### config.mk
export PLATFORM = asap7
export DESIGN_NAME = hazard_scoreboard
export DESIGN_NICKNAME = d
export VERILOG_FILES = /design/src/rtl/hazard_pkg.sv /design/src/rtl/hazard_miss_fsm.sv /design/src/rtl/hazard_scoreboard.sv
export SDC_FILE = /design/constraint.sdc
export NUM_CORES = 1
export LEC_CHECK = 0
export ABC_CLOCK_PERIOD_IN_PS = 800
export BUFFER_PORTS_ARGS = -buffer_cell BUFx4_ASAP7_75t_R
export CAP_MARGIN = 20
export CORE_ASPECT_RATIO = 0.8
export CORE_MARGIN = 2.5
export CORE_UTILIZATION = 60
export CORNER = TC
export CTS_CLUSTER_DIAMETER = 30
export DETAILED_ROUTE_END_ITERATION = 10
export GPL_TIMING_DRIVEN = 0
export PLACE_DENSITY = 0.86
export SLEW_MARGIN = 5
export SYNTH_ARGS = -nofsm -noshare
export SYNTH_HDL_FRONTEND = slang
export SYNTH_SLANG_ARGS = --single-unit
### constraint.sdc
# times in ps, capacitances in fF
create_clock -name clk -period 800 [get_ports clk]
set_input_delay 40 -clock clk [delete_from_list [all_inputs] [get_ports clk]]
set_output_delay 40 -clock clk [all_outputs]
set_load 0.5 [all_outputs]
### src/rtl/hazard_pkg.sv
`default_nettype none
// ============================================================================
// Module      : hazard_pkg
// Description : Shared types and default sizes for the load-use / miss
//               hazard scoreboard.
// Revision    : 1.0 - initial release
// ============================================================================
package hazard_pkg;

    localparam int c_REG_W_DEFAULT        = 5;
    localparam int c_MISS_TIMEOUT_DEFAULT = 64;
    localparam int c_CNT_W_DEFAULT        = 16;

    typedef enum logic [0:0] {
        ST_IDLE = 1'b0,
        ST_MISS = 1'b1
    } miss_state_t;

endpackage : hazard_pkg
`default_nettype wire

### src/rtl/hazard_miss_fsm.sv
`default_nettype none
// ============================================================================
// Module      : hazard_miss_fsm
// Description : D-cache miss tracker: stall_mem generation, miss timeout
//               watchdog and saturating miss counter.
// Revision    : 1.0 - initial release
// ============================================================================
module hazard_miss_fsm
    import hazard_pkg::*;
#(
    parameter int MISS_TIMEOUT = c_MISS_TIMEOUT_DEFAULT,
    parameter int CNT_W        = c_CNT_W_DEFAULT
) (
    input  logic             clk,
    input  logic             rst_n,
    input  logic             i_mem_load_valid,
    input  logic             i_cache_hit,
    input  logic             i_refill_done,
    output logic             o_stall_mem,
    output logic [CNT_W-1:0] o_miss_count,
    output logic             o_timeout_err
);

    localparam int               c_TW           = $clog2(MISS_TIMEOUT + 1);
    localparam logic [c_TW-1:0]  c_TIMEOUT_LAST = c_TW'(MISS_TIMEOUT - 1);
    localparam logic [c_TW-1:0]  c_TMO_ONE      = c_TW'(1);
    localparam logic [CNT_W-1:0] c_CNT_ONE      = CNT_W'(1);
    localparam logic [CNT_W-1:0] c_CNT_MAX      = '1;

    miss_state_t      r_state;
    miss_state_t      w_next;
    logic             w_miss_start;
    logic             w_stall_mem;
    logic [c_TW-1:0]  r_tmo_cnt;
    logic             r_timeout;
    logic [CNT_W-1:0] r_miss_count;

    always_comb begin
        w_next       = r_state;
        w_miss_start = 1'b0;
        w_stall_mem  = 1'b0;
        case (r_state)
            ST_IDLE: begin
                // Stall in the same cycle the miss is seen, before the FSM moves.
                if (i_mem_load_valid && !i_cache_hit) begin
                    w_next       = ST_MISS;
                    w_miss_start = 1'b1;
                    w_stall_mem  = 1'b1;
                end
            end
            ST_MISS: begin
                w_stall_mem = 1'b1;
                if (i_refill_done) begin
                    w_next = ST_IDLE;
                end
            end
            default: w_next = ST_IDLE;
        endcase
    end

    always_ff @(posedge clk or negedge rst_n) begin
        if (!rst_n) begin
            r_state      <= ST_IDLE;
            r_tmo_cnt    <= '0;
            r_timeout    <= 1'b0;
            r_miss_count <= '0;
        end else begin
            r_state <= w_next;
            if (w_miss_start) begin
                r_tmo_cnt <= '0;
                if (r_miss_count != c_CNT_MAX) begin
                    r_miss_count <= r_miss_count + c_CNT_ONE;
                end
            end else if (r_state == ST_MISS) begin
                // Timeout only flags the condition; the refill still ends the miss.
                if (r_tmo_cnt == c_TIMEOUT_LAST) begin
                    r_timeout <= 1'b1;
                end else begin
                    r_tmo_cnt <= r_tmo_cnt + c_TMO_ONE;
                end
            end
        end
    end

    assign o_stall_mem   = w_stall_mem;
    assign o_miss_count  = r_miss_count;
    assign o_timeout_err = r_timeout;

endmodule : hazard_miss_fsm
`default_nettype wire

### src/rtl/hazard_scoreboard.sv
`default_nettype none
// ============================================================================
// Module      : hazard_scoreboard
// Description : Load-use busy-bit scoreboard and pipeline stall/flush control
//               for a classic 5-stage pipeline with a blocking D-cache.
// Revision    : 1.0 - initial release
// ============================================================================
module hazard_scoreboard
    import hazard_pkg::*;
#(
    parameter int REG_W        = c_REG_W_DEFAULT,
    parameter int MISS_TIMEOUT = c_MISS_TIMEOUT_DEFAULT,
    parameter int CNT_W        = c_CNT_W_DEFAULT
) (
    input  logic             clk,
    input  logic             rst_n,
    input  logic             issue_valid,
    input  logic             issue_is_load,
    input  logic [REG_W-1:0] issue_rd,
    input  logic [REG_W-1:0] id_rs1,
    input  logic [REG_W-1:0] id_rs2,
    input  logic             id_rs1_used,
    input  logic             id_rs2_used,
    input  logic             mem_load_valid,
    input  logic             cache_hit,
    input  logic             refill_done,
    input  logic             wb_valid,
    input  logic [REG_W-1:0] wb_rd,
    input  logic             branch_taken,
    output logic             stall_if,
    output logic             stall_id,
    output logic             bubble_ex,
    output logic             stall_mem,
    output logic             flush_id,
    output logic [CNT_W-1:0] miss_count,
    output logic             timeout_err
);

    localparam int c_NREGS = 2 ** REG_W;

    logic [c_NREGS-1:0] r_busy;
    logic               w_hz_rs1;
    logic               w_hz_rs2;
    logic               w_load_use;
    logic               w_stall_mem;
    logic               w_flush_id;
    logic               w_stall_id;
    logic               w_busy_set;

    hazard_miss_fsm #(
        .MISS_TIMEOUT (MISS_TIMEOUT),
        .CNT_W        (CNT_W)
    ) u_miss_fsm (
        .clk              (clk),
        .rst_n            (rst_n),
        .i_mem_load_valid (mem_load_valid),
        .i_cache_hit      (cache_hit),
        .i_refill_done    (refill_done),
        .o_stall_mem      (w_stall_mem),
        .o_miss_count     (miss_count),
        .o_timeout_err    (timeout_err)
    );

    // A result being written back this cycle is forwarded, so it is not a hazard.
    assign w_hz_rs1   = id_rs1_used && (id_rs1 != '0) && r_busy[id_rs1]
                        && !(wb_valid && (wb_rd == id_rs1));
    assign w_hz_rs2   = id_rs2_used && (id_rs2 != '0) && r_busy[id_rs2]
                        && !(wb_valid && (wb_rd == id_rs2));
    assign w_load_use = w_hz_rs1 || w_hz_rs2;

    assign w_flush_id = branch_taken && !w_stall_mem;
    assign w_stall_id = w_stall_mem || (w_load_use && !w_flush_id);
    assign w_busy_set = issue_valid && issue_is_load && (issue_rd != '0)
                        && !w_stall_id && !w_flush_id && !w_stall_mem;

    always_ff @(posedge clk or negedge rst_n) begin
        if (!rst_n) begin
            r_busy <= '0;
        end else begin
            if (wb_valid) begin
                r_busy[wb_rd] <= 1'b0;
            end
            // Later assignment wins: a set in the same cycle as a clear keeps the bit.
            if (w_busy_set) begin
                r_busy[issue_rd] <= 1'b1;
            end
        end
    end

    assign stall_mem = w_stall_mem;
    assign flush_id  = w_flush_id;
    assign stall_id  = w_stall_id;
    assign stall_if  = w_stall_id;
    assign bubble_ex = !w_stall_mem && (w_flush_id || w_load_use);

endmodule : hazard_scoreboard
`default_nettype wire

==> results.md, run 1 <==
- Clk root buf: BUFx4
- Startpoint types: register
- Post-route ant nets: 0
- Worst hold path type: in2reg
- Clock latency on the worst-skew pair: between 60 and 70 ps
- CTS Buf Count: 9
- H-tree lvl count: 3
- Placement Rows: 32
- Post-route cell area: 71.4 sq um
- Vias/cell: 7.35
- Finish-stage setup viols: 0
- Slew @ Worst Pin: around 150 ps
- Number of diodes: 0
- Number of max-cap violations: 0
- Initial Util: 0.626
- PostCTS Resize Cnt: 0
- Setup TNS: 0 ps
- Skew final: 4.10 ps
- Syn. warnings: 1
- Non-filler cells, final: approximately 600
- DRT iter0 DRCs: approximately 230
- Mean Syn Cell Area: about 0.14 sq um
- DIE AREA: ~230 sq um
- Total wire length: ~1300 um
- TritonCTS sink count: 57
- Die Wd: 16.2 um
- Hold Vio Cnt, Final: 0
- Max-slew violations: 0
- Sequential-to-total area share from yosys stat: 0.359
- Fmax: around 2400 MHz
- Overflow after GRT: 0
- Hold slack: between 8 and 9 ps
- DRT Pass-1 Iters: 4
- Worst-path clk slew: 19 ps
- I/O Pins: 53
- Postcts setup bufs: 0
- CP max stage delay: 71 ps
- Tcrit/Tclk final: 0.531
- R2r setup slk: 457 ps
- Outcome: finished, final reports clean
- Total Nets Final: approximately 580
- Top cell type's share of synthesized area: 0.359
- Most common cell type on the critical path: AO211x2
- Hpwl dp: roughly 1100 um
- Avg WL per Cell: between 2 and 2.5 um
- Crit end category: primary output
- Pre-CTS setup slack: about 390 ps
- RSZ-0062 raised after global routing: no
- #FFs+latches synth: 57
- Inst Count DP: around 600
- Commonest non-fill, non-tap cells in the layout: DFFASRHQNx1 (57), TIEHIx1 (57), BUFx4 (56)
- Dpl cell area: 69.3 sq um
- Share of cells above drive strength 1: 0.348
- Cell taking the most area after synthesis: DFFASRHQNx1
- Synthesis-to-finish area growth: 18.5%
- PD cells: 4070 nW/um^2
- Arrival @ worst endpoint: around 380 ps
- CTS tree: built
- All-Layer GR Usage: 0.0718
- Number of global-route vias before repair: between 4000 and 5000
- Critical Path RT: approximately 760 ps
- Leading post-synthesis cells by cell area: DFFASRHQNx1 (36%), AO211x2 (9.3%), AOI21x1 (6.6%), AND3x1 (6.5%), AO21x1 (5.8%)
- IO Port Bufs: between 40 and 50
- Unique masters post-synth: 29
- Global-route wire length before repair: 2100 um
- Crit-path max FO: 10
- Vias after detailed routing: approximately 4500
- Peak supply drop: approximately 2.0 mV
- Syn Inst Count: approximately 430
- Worst Setup Path Type: reg2out
- Min cycle time layout: approximately 420 ps
- Fin util: 0.742
- Mapped Area: 60.2 sq um
- DRC violations left: 0
- Relative slew slack: 0.522
- Global placement routability congestion: roughly 0.57
- Critical path's slowest cell: DFFASRHQNx1
- P_leak: between 40 and 50 nW
- Post-route total power: roughly 0.29 mW
- Max clock buf depth: 2
- Core area: 96.1 sq um
- Post-route setup slack: between 300 and 400 ps
- Worst path cell trace: AND2x2 > AO211x2 > AO33x2 > AO211x2 > AND4x2 > BUFx3 > OAI21x1 > BUFx2 > BUFx4
- Height of the chip: 14.0 um
- Largest net degree at the start of global routing: just under 60
==> report_power, final <==
group / internal, mW / leakage (nW) / switching, mW
registers: 0.0972 / 9.91 / 0.0223
logic: 0.0548 / 36.1 / 0.0437
clock network: 0.0424 / 2.41 / 0.0298
total: 0.194 / 48.4 / 0.0958
==> flip-flops by register name, indices dropped and copies added, names as in the netlist <==
name	count
u_miss_fsm.r_tmo_cnt	7
u_miss_fsm.r_state	1
u_miss_fsm.o_miss_count	16
r_busy	32
u_miss_fsm.o_timeout_err	1
==> Yosys cell counts <==
library cell / count
OAI22x1: 1
NAND2x1: 20
DFFASRHQNx1: 57
AO21x1: 40
OR5x1: 4
OA21x2: 4
OR3x1: 12
AND4x1: 13
XNOR2x2: 19
OAI21x1: 13
BUFx3: 7
NOR3x1: 1
AND3x1: 45
AND4x2: 1
INVx1: 43
AO33x2: 4
OR4x1: 6
AO32x1: 1
AND2x2: 33
TIEHIx1: 1
OA211x2: 10
NAND3x1: 1
OA221x2: 4
AO211x2: 24
AOI21x1: 34
BUFx2: 17
INVx2: 1
NOR2x1: 11
OR2x2: 4
==> path summary, 6_finish.rpt <==
check,cells after the start,start,to
hold reg to reg,1,u_miss_fsm.o_timeout_err,u_miss_fsm.o_timeout_err
hold / removal,3,refill_done,u_miss_fsm.r_state
setup / recovery,9,r_busy[22],stall_if
min in group asynchronous,2,rst_n,u_miss_fsm.o_miss_count[7]
max in group asynchronous,2,rst_n,r_busy[12]
setup reg to reg,6,u_miss_fsm.o_miss_count[1],u_miss_fsm.o_miss_count[13]
==> routing by layer <==
layer / track usage / vias to the layer above / wire length, um
M7: 0 / - / 0
M6: 0 / 0 / 0
M5: 0.0136 / 2 / 31
M4: 0.0314 / 38 / 192
M3: 0.135 / 322 / 637
M2: 0.170 / 2456 / 475
M1: - / 1704 / -
==> critical path: cells and delay by family, from the launching register on <==
family	cells	cell delay (ps)
AOI/OAI and AO/OA	4	91
and+or+nand+nor	2	77
buffers and inverters	3	81
DFF	1	71
==> layout make-up <==
| class | instances | area (sq um) |
|---|---|---|
| Buffer | 24 | 1.85 |
| Timing Repair Buffer | 49 | 4.94 |
| Inverter | 44 | 1.94 |
| Fill cell | 502 | 24.8 |
| Clock inverter | 1 | 0.0729 |
| Multi-Input combinational cell | 305 | 34.8 |
| Sequential cell | 57 | 21.6 |
| Clock buffer | 14 | 1.82 |
| Tap cell | 64 | 1.87 |
| Tie cell | 57 | 2.49 |
==> kinds of logic (layout without fill, tap and decap cells) <==
kind of cell	after synthesis	count (layout)	synth area share
buffers and inverters	68	132	0.0630
other	1	57	0.000727
AOI/OAI and AO/OA	135	135	0.298
and+or+nand+nor	151	151	0.229
DFF	57	57	0.359
xor gates and xnor gates	19	19	0.0506
==> timing repair <==
item                                   in CTS  in global routing
endpoints found under the hold margin       1                  3
setup endpoints to repair                   0                  0
hold buffers                                1                  1
(Power assumes the default switching activity.)
==> run 2: changes to the inputs <==
- ABC_CLOCK_PERIOD_IN_PS: 800 -> 410
- clock period: 800 -> 410 ps (I/O delays scaled with it)
==> run 2 against run 1 <==
Against the previous run: cell count is 1.3% higher; hold slack got worse by 3.5 ps; combinational power increased by 100%; global-route usage about the same; first-iteration DRC count is 29% lower; via count decreased by 0.29%; wire length shrank 0.30%; critical endpoint unchanged.
==> results.md, run 2 (synthesis results as in run 1) <==
- DIE AREA: about 230 sq um
- DRT Pass-1 Iters: 4
- Synthesis-to-finish area growth: 19.6%
- RSZ-0062 raised after global routing: no
- IO Port Bufs: 47
- Worst hold path type: in2async
- P_leak: a little under 50 nW
- DRC violations left: 0
- I/O Pins: between 50 and 60
- Overflow after GRT: 0
- Slew @ Worst Pin: approximately 140 ps
- Avg WL per Cell: 2.14 um
- Pint: around 0.38 mW
- Crit-path max FO: 10
- PD cells: between 7000 and 8000 nW/um^2
- Hpwl dp: ~1100 um
- CTS tree: built
- Peak supply drop: approximately 3.4 mV
- PostCTS Resize Cnt: 0
- Fill cell count: about 500
- DRT iter0 DRCs: between 150 and 200
- Non-filler cells, final: 623
- Clock share of power: 0.247
- Largest net degree at the start of global routing: 52
- Number of global-route vias before repair: 4204
- Max clock buf depth: 2
- Sw power: 0.188 mW
- Number of max-cap violations: 0
- Critical Path RT: a little under 400 ps
- All-Layer GR Usage: 0.0719
- Clk root buf: BUFx4
- Number of diodes: 0
- CTS Buf Count: 9
- Biggest register: r_busy
- Post-route setup slack: roughly 6.8 ps
- Fmax: about 2500 MHz
- Hold Vio Cnt, Final: 0
- Initial Util: 0.626
- Total wire length: between 1000 and 1500 um
- Share of cells above drive strength 1: 0.358
- Vias after detailed routing: between 4000 and 5000
- Outcome: finished, final reports clean
- Total Nets Final: ~590
- Seq pwr share: 0.406
- Max-slew violations: 0
- Arrival @ worst endpoint: between 300 and 400 ps
- Vias/cell: 7.24
- Tcrit/Tclk final: 0.983
- Max FFs per register: 32
- Global placement routability congestion: roughly 0.57
- Die Wd: between 15 and 20 um
- Skew final: between 3 and 4 ps
- Worst Setup Path Type: reg2out
- Global-route wire length before repair: ~2100 um
- Startpoint types: register
- Pre-CTS setup slack: between 40 and 50 ps
- Commonest non-fill, non-tap cells in the layout: DFFASRHQNx1 (57), TIEHIx1 (57), BUFx4 (56)
- Post-route ant nets: 0
- Core area: about 96 sq um
- Placement Rows: 32
- Setup TNS: 0 ps
- Relative slew slack: 0.555
- Comb pwr share: 0.347
- Crit end category: primary output
- Inst Count DP: 598
- Height of the chip: around 14 um
- Worst-path clk slew: 19 ps
- Sw Share: 0.329
- Finish-stage setup viols: 0
- Min cycle time layout: slightly above 400 ps
- Clock latency on the worst-skew pair: around 61 ps
- H-tree lvl count: 3
- TritonCTS sink count: 57
-- run 2: area by class of cell --
type	instances	area [sq um]	area share
Tie cell	57	2.49	0.0346
Clock inverter	1	0.0729	0.00101
Timing Repair Buffer	57	5.60	0.0777
Clock buffer	14	1.82	0.0253
Sequential cell	57	21.6	0.300
Tap cell	64	1.87	0.0259
Inverter	44	1.94	0.0269
Multi-Input combinational cell	305	34.8	0.483
Buffer	24	1.85	0.0257
-- run 2: worst paths after layout --
path / startpoint / to / slack, ps / cells past startpoint
worst min register to register: u_miss_fsm.o_timeout_err / u_miss_fsm.o_timeout_err / 56 / 1
worst max register to register: u_miss_fsm.o_miss_count[1] / u_miss_fsm.o_miss_count[13] / 68 / 6
worst max-delay path: r_busy[23] / stall_if / 7 / 9
max in group asynchronous: rst_n / u_miss_fsm.o_miss_count[6] / 333 / 4
worst min-delay path: rst_n / u_miss_fsm.o_miss_count[1] / 5 / 3
min in group clk: refill_done / u_miss_fsm.r_state / 5 / 4
-- run 2: metal layers --
metal	vias up	GRT usage	share of wire	routed length, um
M7	-	0	0	0
M6	0	0	0	0
M5	0	0.0136	0.024	32
M4	36	0.0314	0.15	200
M3	348	0.135	0.48	633
M2	2405	0.170	0.35	465
M1	1720	-	-	-
-- run 2: power by group through the flow --
| stage | Combinational (mW) | Sequential (mW) | Clock (mW) |
|---|---|---|---|
| CTS | 0.193 | 0.232 | 0.141 |
| detailed placement | 0.192 | 0.236 | 0 |
| floorplan | 0.145 | 0.229 | 0 |
| finish | 0.199 | 0.232 | 0.141 |
| global route | 0.209 | 0.235 | 0.148 |
| global placement | 0.189 | 0.235 | 0 |
-- run 2: worst max-delay path, stage by stage (launching register included) --
cell	delay [ps]
DFFASRHQNx1	70
AND2x2	28
AO211x2	23
AO33x2	30
AO211x2	22
AND4x2	49
BUFx3	35
OAI21x1	15
BUFx2	22
BUFx4	25
-- run 2: per-stage QoR --
stage          hold WS (ps)  cell area [sq um]  power, mW   util
2_1_floorplan        -0.663               62.7      0.374      -
3_3_place_gp           39.8               69.3      0.423  0.721
3_5_place_dp           39.9               69.3      0.428  0.721
4_1_cts                4.61               71.6      0.567  0.745
5_1_grt                2.14               72.0      0.592  0.749
6_report               4.93               72.0      0.572  0.749
-- run 2: what timing repair did --
item,4_1_cts,5_1_grt
hold endpoints to repair,58,0
setup buffers,0,5
hold buffers,5,0
endpoints found under the setup margin,0,1
==> run 3: changes to the inputs <==
- REMOVE_ABC_BUFFERS: default -> 1
==> run 3 against run 2 <==
Against the previous run: final area decreased by 2.8%; sequential power about the same; flip-flop and latch count unchanged; critical path type unchanged; critical endpoint unchanged; highest routed layer is now M7.
==> results.md, run 3 (synthesis results as in run 1) <==
- Outcome: finished, final reports clean
- All-Layer GR Usage: 0.0713
- Critical Path RT: approximately 400 ps
- Clk root buf: BUFx4
- Worst hold path type: in2reg
- CTS tree: built
- Post-route setup slack: ~24 ps
- Number of max-cap violations: 0
- Fill cell count: roughly 470
- P_leak: 46.6 nW
- Total Nets Final: 563
- Die Wd: between 15 and 20 um
- Most common cell type on the critical path: AO211x2
- Overflow after GRT: 0
- DRT iter0 DRCs: 160
- Hold Vio Cnt, Final: 0
- Min cycle time layout: between 300 and 400 ps
- Number of diodes: 0
- Critical path's slowest cell: DFFASRHQNx1
- Postcts setup bufs: 0
- Post-route ant nets: 0
- TritonCTS sink count: 57
- H-tree lvl count: 3
- Fmax: ~2600 MHz
- Share of cells above drive strength 1: 0.328
- CTS Buf Count: 9
- I/O Pins: 53
- Synthesis-to-finish area growth: 16.3%
- Non-filler cells, final: 600
- PD cells: 7790 nW/um^2
- Startpoint types: register
- Commonest non-fill, non-tap cell in the layout: BUFx4
- Finish-stage setup viols: 0
- Worst Path Buf+Inv: 1
- Total wire length: 1350 um
- Hpwl dp: just over 1000 um
- Max clock buf depth: 2
- Vias/cell: approximately 7.6
- Number of global-route vias before repair: roughly 4100
- Inst Count DP: approximately 580
- Slew @ Worst Pin: between 100 and 150 ps
- RSZ-0062 raised after global routing: no
- Crit path max-delay family: compound AO/OA/AOI/OAI gates
- Max-slew violations: 0
- Fin util: 0.729
- Arrival @ worst endpoint: approximately 370 ps
- Core area: 96.1 sq um
- Biggest register: r_busy
- Clock latency on the worst-skew pair: slightly above 60 ps
- Peak supply drop: 3.47 mV
- Vias after detailed routing: 4573
- Initial Util: 0.626
- IO Port Bufs: 52
- Tcrit/Tclk final: 0.942
- Worst-path clk slew: between 20 and 25 ps
- Sequential cell area: between 20 and 25 sq um
- Crit end category: primary output
- Placement Rows: 32
- DIE AREA: approximately 230 sq um
- Setup TNS: 0 ps
- Height of the chip: 14.0 um
- Global-route wire length before repair: roughly 2100 um
- Worst path cell trace: AND2x2 > AO211x2 > AO33x2 > AO211x2 > AND4x2 > OAI21x1 > BUFx4
- Max FFs per register: 32
- Crit-path max FO: 17
- CP max stage delay: between 70 and 80 ps
- DRT Pass-1 Iters: 4
- Avg WL per Cell: about 2.3 um
- Pre-CTS setup slack: 22.9 ps
- DRC violations left: 0
- Commonest non-fill, non-tap cells in the layout: BUFx4 (61), DFFASRHQNx1 (57), TIEHIx1 (57)
- Largest net degree at the start of global routing: between 50 and 60
- Worst Setup Path Type: reg2out
- Multi-input gate area: approximately 35 sq um
- Skew final: approximately 3.9 ps
- Global placement routability congestion: ~0.56
- Relative slew slack: 0.565
==> run 3: cell types whose count changed in the layout (fill, tap and decap cells not counted), sizes merged <==
| cell | change |
|---|---|
| AND4 | +1 |
| INV | +1 |
| BUF | -25 |
==> run 3: what timing repair did <==
item	CTS	global route
endpoints found under the hold margin	58	0
setup endpoints to repair	0	3
hold buffers	5	0
resized for setup	0	0
==> run 3: final timing paths <==
| kind | startpoint | end | slack, ps | cells after the start |
|---|---|---|---|---|
| min in group asynchronous | rst_n | u_miss_fsm.o_miss_count[2] | 6 | 3 |
| max in group asynchronous | rst_n | r_busy[2] | 331 | 4 |
| min | refill_done | u_miss_fsm.r_state | 4 | 4 |
| min reg2reg | u_miss_fsm.o_timeout_err | u_miss_fsm.o_timeout_err | 57 | 1 |
| max | r_busy[6] | stall_if | 24 | 7 |
| max reg2reg | u_miss_fsm.o_miss_count[1] | u_miss_fsm.o_miss_count[13] | 65 | 6 |
==> run 3: metrics by stage <==
step                      instance area [sq um]  hold slack, ps  total power [mW]
after floorplan                            60.8          -0.663             0.365
after global placement                     68.0            39.7             0.418
after detailed placement                   68.0            39.7             0.424
after CTS                                  69.9            2.28             0.545
after global routing                       70.0            3.65             0.564
final                                      70.0            4.10             0.546
==> run 3: final cells by class <==
| class | count | share of cell area |
|---|---|---|
| clock buffers | 13 | 0.0206 |
| repair buffers | 57 | 0.0810 |
| multi-input cells | 306 | 0.498 |
| tie cells | 57 | 0.0356 |
| well taps | 64 | 0.0267 |
| inverters | 44 | 0.0277 |
| clock inverters | 2 | 0.00208 |
| flip-flops and latches | 57 | 0.309 |
==> run 3: worst reg2reg max path: stages, from the launching register on <==
cell and delay [ps]:
DFFASRHQNx1 76, OR3x1 48, OR5x1 70, OR3x1 49, OR3x1 41, OR2x2 27
AO32x1 30
==> run 3: per-layer routing <==
layer  up-vias  part of all wire  global-route usage  wire length, um
M2        2493              0.36               0.169              482
M4          47              0.15              0.0290              199
M3         350              0.46               0.131              621
M7           -           0.00074                   0                1
M1        1677                 -                   -                -
M6           3                 0                   0                0
M5           3             0.033              0.0195               45
==> run 3: where the power goes <==
group	leakage (nW)	total, mW	switching [mW]	internal, mW
logic	34.8	0.190	0.0855	0.104
registers	9.91	0.233	0.0434	0.190
clock network	1.91	0.123	0.0590	0.0642
total	46.6	0.546	0.188	0.358
